==> src/rtl/imm_pkg.sv <==
// ---------------------------------------------------------------------------
// imm_pkg
// Shared definitions for the immediate encoder and the core's immediate
// decode path: immediate format encoding, base opcodes used by the loader,
// and the request record held in the encoder's first pipeline stage.
// No ports (package).
// ---------------------------------------------------------------------------
package imm_pkg;

  // Immediate format selector; must stay identical to the decode path.
  typedef enum logic [2:0] {
    IMM_I = 3'b000,
    IMM_S = 3'b001,
    IMM_B = 3'b010,
    IMM_J = 3'b011,
    IMM_U = 3'b100
  } imm_src_e;

  localparam logic [6:0] OP_IMM    = 7'h13;
  localparam logic [6:0] OP_STORE  = 7'h23;
  localparam logic [6:0] OP_BRANCH = 7'h63;
  localparam logic [6:0] OP_JAL    = 7'h6F;
  localparam logic [6:0] OP_LUI    = 7'h37;

  // Stage-1 request. The selector stays a raw 3-bit field because illegal
  // codes must travel down the pipe. Only imm[31:0] is kept: the range check
  // has already consumed the upper bits and no format packs above bit 31.
  typedef struct packed {
    logic [2:0]  imm_source;
    logic [31:0] imm;
    logic        err;
    logic [6:0]  opcode;
    logic [4:0]  rd;
    logic [4:0]  rs1;
    logic [4:0]  rs2;
    logic [2:0]  funct3;
  } enc_req_t;

endpackage

==> src/rtl/imm_range_check.sv <==
// ---------------------------------------------------------------------------
// imm_range_check
// Combinational check that a 64-bit signed immediate fits the chosen
// instruction format and meets its alignment rule.
// Ports:
//   imm_source  in  3   format selector (imm_src_e encoding)
//   immediate   in  64  signed immediate / byte offset
//   err         out 1   immediate not representable or selector illegal
// ---------------------------------------------------------------------------
module imm_range_check
  import imm_pkg::*;
(
  input  logic [2:0]  imm_source,
  input  logic [63:0] immediate,
  output logic        err
);

  // A value fits in N signed bits when every bit from N-1 upward is a copy
  // of the sign, i.e. the upper slice is all ones or all zeros.
  logic fits_12;
  logic fits_13;
  logic fits_21;
  logic fits_32;

  assign fits_12 = (&immediate[63:11]) | ~(|immediate[63:11]);
  assign fits_13 = (&immediate[63:12]) | ~(|immediate[63:12]);
  assign fits_21 = (&immediate[63:20]) | ~(|immediate[63:20]);
  assign fits_32 = (&immediate[63:31]) | ~(|immediate[63:31]);

  // B and J offsets are halfword aligned; U only carries the upper 20 bits,
  // so the low 12 must already be zero.
  always_comb begin
    err = 1'b1;
    case (imm_src_e'(imm_source))
      IMM_I, IMM_S: err = ~fits_12;
      IMM_B:        err = ~fits_13 | immediate[0];
      IMM_J:        err = ~fits_21 | immediate[0];
      IMM_U:        err = ~fits_32 | (|immediate[11:0]);
      default:      err = 1'b1;
    endcase
  end

endmodule

==> src/rtl/imm_encoder.sv <==
// ---------------------------------------------------------------------------
// imm_encoder
// Two-stage pipelined RISC-V immediate encoder with valid/ready handshakes.
// S1 captures the request and its range/alignment verdict; S2 holds the
// packed instruction word until the consumer takes it.
// Ports:
//   clk, rst            clock / synchronous active-high reset
//   in_valid, in_ready  request handshake
//   imm_source          format selector (000 I, 001 S, 010 B, 011 J, 100 U)
//   immediate           64-bit signed immediate
//   opcode, rd, rs1, rs2, funct3   instruction fields
//   out_valid, out_ready           result handshake
//   instr, out_err      encoded word and its error flag
//   err_count           saturating count of accepted erroneous words
// ---------------------------------------------------------------------------
module imm_encoder
  import imm_pkg::*;
#(
  parameter int CNT_W = 16
) (
  input  logic             clk,
  input  logic             rst,
  input  logic             in_valid,
  output logic             in_ready,
  input  logic [2:0]       imm_source,
  input  logic [63:0]      immediate,
  input  logic [6:0]       opcode,
  input  logic [4:0]       rd,
  input  logic [4:0]       rs1,
  input  logic [4:0]       rs2,
  input  logic [2:0]       funct3,
  output logic             out_valid,
  input  logic             out_ready,
  output logic [31:0]      instr,
  output logic             out_err,
  output logic [CNT_W-1:0] err_count
);

  logic             s1_valid;
  enc_req_t         s1_req;
  logic             s2_valid;
  logic [31:0]      s2_instr;
  logic             s2_err;
  logic [CNT_W-1:0] err_cnt;

  logic             range_err;
  logic             s1_advance;
  enc_req_t         next_req;
  logic [31:0]      packed_word;

  imm_range_check u_range_check (
    .imm_source (imm_source),
    .immediate  (immediate),
    .err        (range_err)
  );

  // S1 may move on whenever S2 is empty or being drained this cycle, which
  // lets the pipe stream one word per cycle without bubbles.
  assign s1_advance = ~s2_valid | out_ready;
  assign in_ready   = ~s1_valid | s1_advance;

  always_comb begin
    next_req            = '0;
    next_req.imm_source = imm_source;
    next_req.imm        = immediate[31:0];
    next_req.err        = range_err;
    next_req.opcode     = opcode;
    next_req.rd         = rd;
    next_req.rs1        = rs1;
    next_req.rs2        = rs2;
    next_req.funct3     = funct3;
  end

  // Field packing; on a range error the truncated bits are still packed so
  // the loader sees what the hardware would actually execute.
  always_comb begin
    packed_word = 32'h0;
    case (imm_src_e'(s1_req.imm_source))
      IMM_I: packed_word = {s1_req.imm[11:0], s1_req.rs1, s1_req.funct3,
                            s1_req.rd, s1_req.opcode};
      IMM_S: packed_word = {s1_req.imm[11:5], s1_req.rs2, s1_req.rs1,
                            s1_req.funct3, s1_req.imm[4:0], s1_req.opcode};
      IMM_B: packed_word = {s1_req.imm[12], s1_req.imm[10:5], s1_req.rs2,
                            s1_req.rs1, s1_req.funct3, s1_req.imm[4:1],
                            s1_req.imm[11], s1_req.opcode};
      IMM_J: packed_word = {s1_req.imm[20], s1_req.imm[10:1], s1_req.imm[11],
                            s1_req.imm[19:12], s1_req.rd, s1_req.opcode};
      IMM_U: packed_word = {s1_req.imm[31:12], s1_req.rd, s1_req.opcode};
      default: packed_word = 32'h0;
    endcase
  end

  // S1: load on an accepted request, otherwise empty out once S2 has taken
  // the held request.
  always_ff @(posedge clk) begin
    if (rst) begin
      s1_valid <= 1'b0;
      s1_req   <= '0;
    end else if (in_valid && in_ready) begin
      s1_valid <= 1'b1;
      s1_req   <= next_req;
    end else if (s1_advance) begin
      s1_valid <= 1'b0;
    end
  end

  // S2: the word only changes when S2 is free to advance, so a stalled
  // output stays stable until the consumer accepts it.
  always_ff @(posedge clk) begin
    if (rst) begin
      s2_valid <= 1'b0;
      s2_instr <= 32'h0;
      s2_err   <= 1'b0;
    end else if (s1_advance) begin
      s2_valid <= s1_valid;
      if (s1_valid) begin
        s2_instr <= packed_word;
        s2_err   <= s1_req.err;
      end
    end
  end

  // Count erroneous words as they are handed over, sticking at all-ones.
  always_ff @(posedge clk) begin
    if (rst) begin
      err_cnt <= '0;
    end else if (s2_valid && out_ready && s2_err && (err_cnt != {CNT_W{1'b1}})) begin
      err_cnt <= err_cnt + CNT_W'(1);
    end
  end

  assign out_valid = s2_valid;
  assign instr     = s2_instr;
  assign out_err   = s2_err;
  assign err_count = err_cnt;

endmodule

==> config.mk <==
export PLATFORM = asap7
export DESIGN_NAME = imm_encoder
export DESIGN_NICKNAME = d
export VERILOG_FILES = /design/src/rtl/imm_pkg.sv /design/src/rtl/imm_range_check.sv /design/src/rtl/imm_encoder.sv
export SDC_FILE = /design/constraint.sdc
export NUM_CORES = 1
export LEC_CHECK = 0
export ABC_AREA = 0
export BUFFER_PORTS_ARGS = -buffer_cell BUFx4_ASAP7_75t_R
export CAP_MARGIN = 20
export CORE_ASPECT_RATIO = 1.25
export CORE_MARGIN = 1
export CORE_UTILIZATION = 50
export CORNER = BC
export DETAILED_ROUTE_END_ITERATION = 10
export PLACE_DENSITY = 0.83
export SLEW_MARGIN = 20
export SYNTH_ARGS = -nofsm -noshare
export SYNTH_HDL_FRONTEND = slang
export SYNTH_SLANG_ARGS = --single-unit
==> constraint.sdc <==
# times in ps, capacitances in fF
create_clock -name clk -period 350 [get_ports clk]
set_input_delay 17.5 -clock clk [delete_from_list [all_inputs] [get_ports clk]]
set_output_delay 17.5 -clock clk [all_outputs]
set_load 10 [all_outputs]
* Yosys cells after proc, flatten, opt, wreduce, memory -nomap -nowiden
Index checks and enable logic that the tools add are counted.
Operators by class: $add $sub $neg 1, equal/unequal tests 9, mux-type cells 4, bitwise logic cells 19, reduce and logical (&&, ||, !) cells 18
Operators with widths (count):
- one-hot mux 32 bit (5 select lines) | 1
- AND reduction 53 bit | 1
- OR reduction 53 bit | 1
- AND reduction 52 bit | 1
- OR reduction 52 bit | 1
- AND reduction 44 bit | 1
- OR reduction 44 bit | 1
- AND reduction 33 bit | 1
- OR reduction 33 bit | 1
- adder 16 x 1 -> 16 bit, second input constant | 1
- inequality test 16 bit, second input constant | 1
- equality test 3 x 2 -> 1 bit, second input constant | 4
- OR reduction 12 bit | 1
- inverter 1 bit | 10
- bitwise OR 1 bit | 9
- equality test 3 x 1 -> 1 bit, second input constant | 2
- equality test 3 bit, second input constant | 2
- logical NOT 3 bit | 2
- logical AND 1 bit | 4
- one-hot mux 1 bit (4 select lines) | 1
- 2-to-1 mux 1 bit | 2
- AND reduction 2 bit | 1
- nonzero test 2 bit | 1
- OR reduction 2 bit | 1
Word-level totals: register bits 112, input port bits 96, output and inout bits 51, word-level logic and storage cells 64

* Depth between registers and ports, before layout
word-level depth 6, depth in mapped cells 7, mapped depth without buffers 7

* Modules after synthesis
From an unflattened synthesis, not the netlist that was laid out.
Unflattened totals: cells, all modules 575, area, all modules 77.945 um2
By module, submodules not included:
- imm_encoder | times used 1, cells each 522, area each 72.608 um2, sequential area each 32.659 um2
- imm_range_check | times used 1, cells each 53, area each 5.336 um2, sequential area each 0.000 um2

* Worst setup path before layout
No wires, ideal clock.
path kind register to register, from register err_cnt[2] (netlist: err_count[2]), to register err_cnt[11] (netlist: err_count[11]), library setup time 14.9 ps, arrival 212.6 ps, required time 335.1 ps, slack 122.4 ps, stages on the path, launching flop included 8, buffers on the path 0, clock period less this slack 227.6 ps, cell sequence DFFHQNx1 > OR5x1 > OR5x1 > OAI21x1 > OR3x2 > OR3x2 > XNOR2x1 > AND2x4
On the way: longest elaborated chain between the ends 2, elaborated cells between the ends (all ways) 3, those cells by class add/sub: 1; eq/ne: 1; reduce/logical: 1
Ends and longest elaborated chain:
- from (decl) | line imm_encoder.sv:44 | logic [CNT_W-1:0] err_cnt;
- from (signal assigned) | line imm_encoder.sv:128 | err_cnt <= err_cnt + CNT_W'(1);
- branches (longest 2 deep; another with adder 16 x 1 -> 16 bit)
Several ways; the timed one is not identified. A chain may end at the register's enable or synchronous reset.

* Worst setup path in the final report
Same ends and word-level chain as after synthesis.

==> summary.txt <==
Routing
  – Total routed wirelength: around 1700 um
  – Iter 0 DRT Violations: approximately 150
  – DR vias: about 6k
  – Antenna Nets Post-Route: 0
  – Via density: 6.96
  – Routed len/inst: between 1.5 and 2 um
  – Drt pass-1 iters: 4
  – DRC violations left: 0

Floorplan
  – Core Rows: 50
  – Die ar.: 203 um2
  – Number of I/O pins: 147
  – Area of the core: 147 um2
  – DIE HEIGHT: about 16 um
  – Starting Density: 50.8%
  – Overall die width: 12.9 um

Critical path
  – Endpoint type of the worst setup path: flop
  – CP Launch Point: err_count[2]$_SDFFE_PP0P_
  – Worst EP required: 395 ps
  – Setup CP Type: reg -> reg
  – Reg2reg setup slack: ~120 ps
  – Arrival time worst endpoint: 278 ps
  – Critical R2R Launch: err_count[2]$_SDFFE_PP0P_
  – CP max FO: 7
  – CP startpoint kind: flop

Pwr
  – PwrDens: between 10,000 and 15,000 mW/mm2
  – Tot Pwr: around 1.1 mW
  – Peak VDD IR: 5550 uV
  – Lkg Pwr: 62.7 nW

Place
  – IO Port Bufs: 146
  – Post-DP HPWL: around 1200 um
  – Dpl ws: 112 ps
  – Routability congestion estimate: 0.555

Layout
  – Register Area: between 30 and 40 um2
  – Area Growth Syn to Fin: 32.9%
  – Share of post-route cells with drive strength above 1: approximately 50%
  – Area of the multi-input gates: 36.7 um2
  – Number of antenna diodes: 0
  – Post-Route Utilization: 67.5%
  – Final nets: 869
  – FILL cells: 699

CTS
  – CTS tree: built
  – Post-CTS Resized: 0
  – CTS Hold Bufs: 65
  – Post-CTS setup buffers: 0
  – Worst-Skew Late Latency: 51 ps
  – CTS H-tree depth: 3
  – TritonCTS Buffers: 9
  – Max clock buf depth: 2
  – Clock transition at path regs: 25 ps
  – Root buffer cell: BUFx4
  – # clock sinks: about 110

Timing
  – Final worst path period share: 66.6%
  – WHS: 2.17 ps
  – Final worst slack: 117 ps
  – Slew headroom: 52.1%
  – Worst Skew: 3.96 ps
  – Unrepaired setup endpoints after global routing: false
  – Slew @ Worst Pin: 153 ps
  – Setup TNS: 0 ps
  – Min Tclk post-route: ~230 ps
  – Final setup vio count: 0
  – Final Hold Viols: 0
  – Slew Viols, Final: 0
  – Fmax: 4290 MHz

GRT
  – Largest net degree at the start of global routing: 58
  – Vias in the first global route: 5,882
  – GRT overflow: 0
  – Global-route wire length before repair: 2680 um
  – Gr usage total: just under 10%

Hold path
  – HP Start: immediate[16]
  – Min-delay worst type: in -> reg

Synth
  – YS warnings: 1
  – #FFs+latches synth: 112
  – Sequential area share after synthesis: 43.6%
  – Post-Syn Area: 74.8 um2
  – Synthesized area per cell: 0.133 um2
  – Post-synth cell types: 34
  – Syn Inst Count: 563
  – Syn_nets: about 660

Run status
  – Status: finished, final reports clean

Job
  – Max_cap viols: 0
-- placed cells by master (no fill, tap or decap), drive strengths merged, types with 3 or more instances in the layout --
| cell type | synthesis | final |
|---|---|---|
| NOR2 | 6 | 6 |
| AND3 | 19 | 19 |
| OA211 | 84 | 84 |
| OR4 | 15 | 15 |
| AND4 | 11 | 11 |
| AND5 | 4 | 4 |
| OAI22 | 19 | 19 |
| INV | 67 | 68 |
| OAI21 | 12 | 12 |
| AND2 | 17 | 17 |
| OR5 | 5 | 5 |
| OA21 | 16 | 16 |
| OR3 | 17 | 17 |
| AO21 | 13 | 13 |
| XNOR2 | 3 | 3 |
| AOI21 | 4 | 4 |
| BUF | 36 | 249 |
| NAND2 | 82 | 82 |
| DFFHQN | 112 | 112 |
| OR2 | 11 | 11 |
-- per-stage QoR --
step                instances  area [um2]
floorplan                 563        74.8
finish                    878        99.5
detailed placement        778        90.7
CTS                       859        98.1
global placement          778        90.7
global route              878        99.5
-- cell type report --
cell class                 count  share of cell area (%)
timing repair buffer         235                    21.8
clock inverter                 2                   0.469
multi-input combinational    348                    36.9
tap                          100                    2.93
sequential                   112                    32.8
inverter                      67                    2.98
clock buffer                  14                    2.16
-- cells by family (layout without fill, tap and decap cells) --
| logic type | count (synthesis) | count (layout) | share of synthesized area, % |
|---|---|---|---|
| buffers and inverters | 103 | 318 | 7.44 |
| xor gates and xnor gates | 4 | 4 | 0.877 |
| DFF | 112 | 112 | 43.6 |
| and+or+nand+nor | 188 | 188 | 23.4 |
| AOI/OAI and AO/OA | 156 | 156 | 24.6 |
-- path summary, 6_finish.rpt --
| check | endpoint | depth (start not counted) |
|---|---|---|
| max reg2reg | err_count[11]$_SDFFE_PP0P_ | 7 |
| min | s1_req[42]$_SDFFE_PP0P_ | 3 |
| min reg2reg | instr[7]$_SDFFE_PP0P_ | 1 |
| max | err_count[11]$_SDFFE_PP0P_ | 7 |
-- critical path: stages (launching register included) --
cell      delay, ps
DFFHQNx1         50
OR5x1            39
OR5x1            40
OAI21x1          24
OR3x2            23
OR3x2            19
XNOR2x1          17
AND2x4           15
-- registers in the layout, indices dropped and copies added (netlist names) --
name / cells
s1_valid: 1
s1_req: 61
instr: 32
out_valid: 1
err_count: 16
out_err: 1
-- routing by layer --
layer | wire length [um] | vias to the layer above | GRT usage (%)
M7 | 0 | - | 0
M6 | 0 | 0 | 0
M5 | 67 | 0 | 3.30
M4 | 165 | 82 | 3.31
M3 | 854 | 396 | 20.4
M2 | 596 | 3237 | 21.3
M1 | - | 2397 | -
-- Yosys cell counts, drive strengths merged --
master,number,area (um2)
NOR2,6,0.525
AOI21,4,0.467
OAI21,12,1.40
AO221,2,0.292
OAI22,19,2.77
NAND2,82,7.17
OR3,17,1.66
XNOR2,3,0.496
OR5,5,0.583
AO21,13,1.14
AND3,19,1.66
OA22,2,0.292
AND5,4,0.467
NOR3,1,0.160
AOI211,1,0.175
XOR2,1,0.160
OA222,2,0.350
OR4,15,1.55
OA21,16,1.63
OR2,11,1.08
AND4,11,1.12
AND2,17,1.55
DFFHQN,112,32.7
OA211,84,9.80
BUF,36,2.62
AO32,1,0.117
INV,67,2.95
-- where the power goes --
group	internal [mW]	switching [mW]	total [mW]
Sequential	0.512	0.0252	0.537
Clock	0.165	0.169	0.333
Combinational	0.126	0.116	0.242
Total	0.803	0.310	1.11
Power figures use the tool's default switching activity.
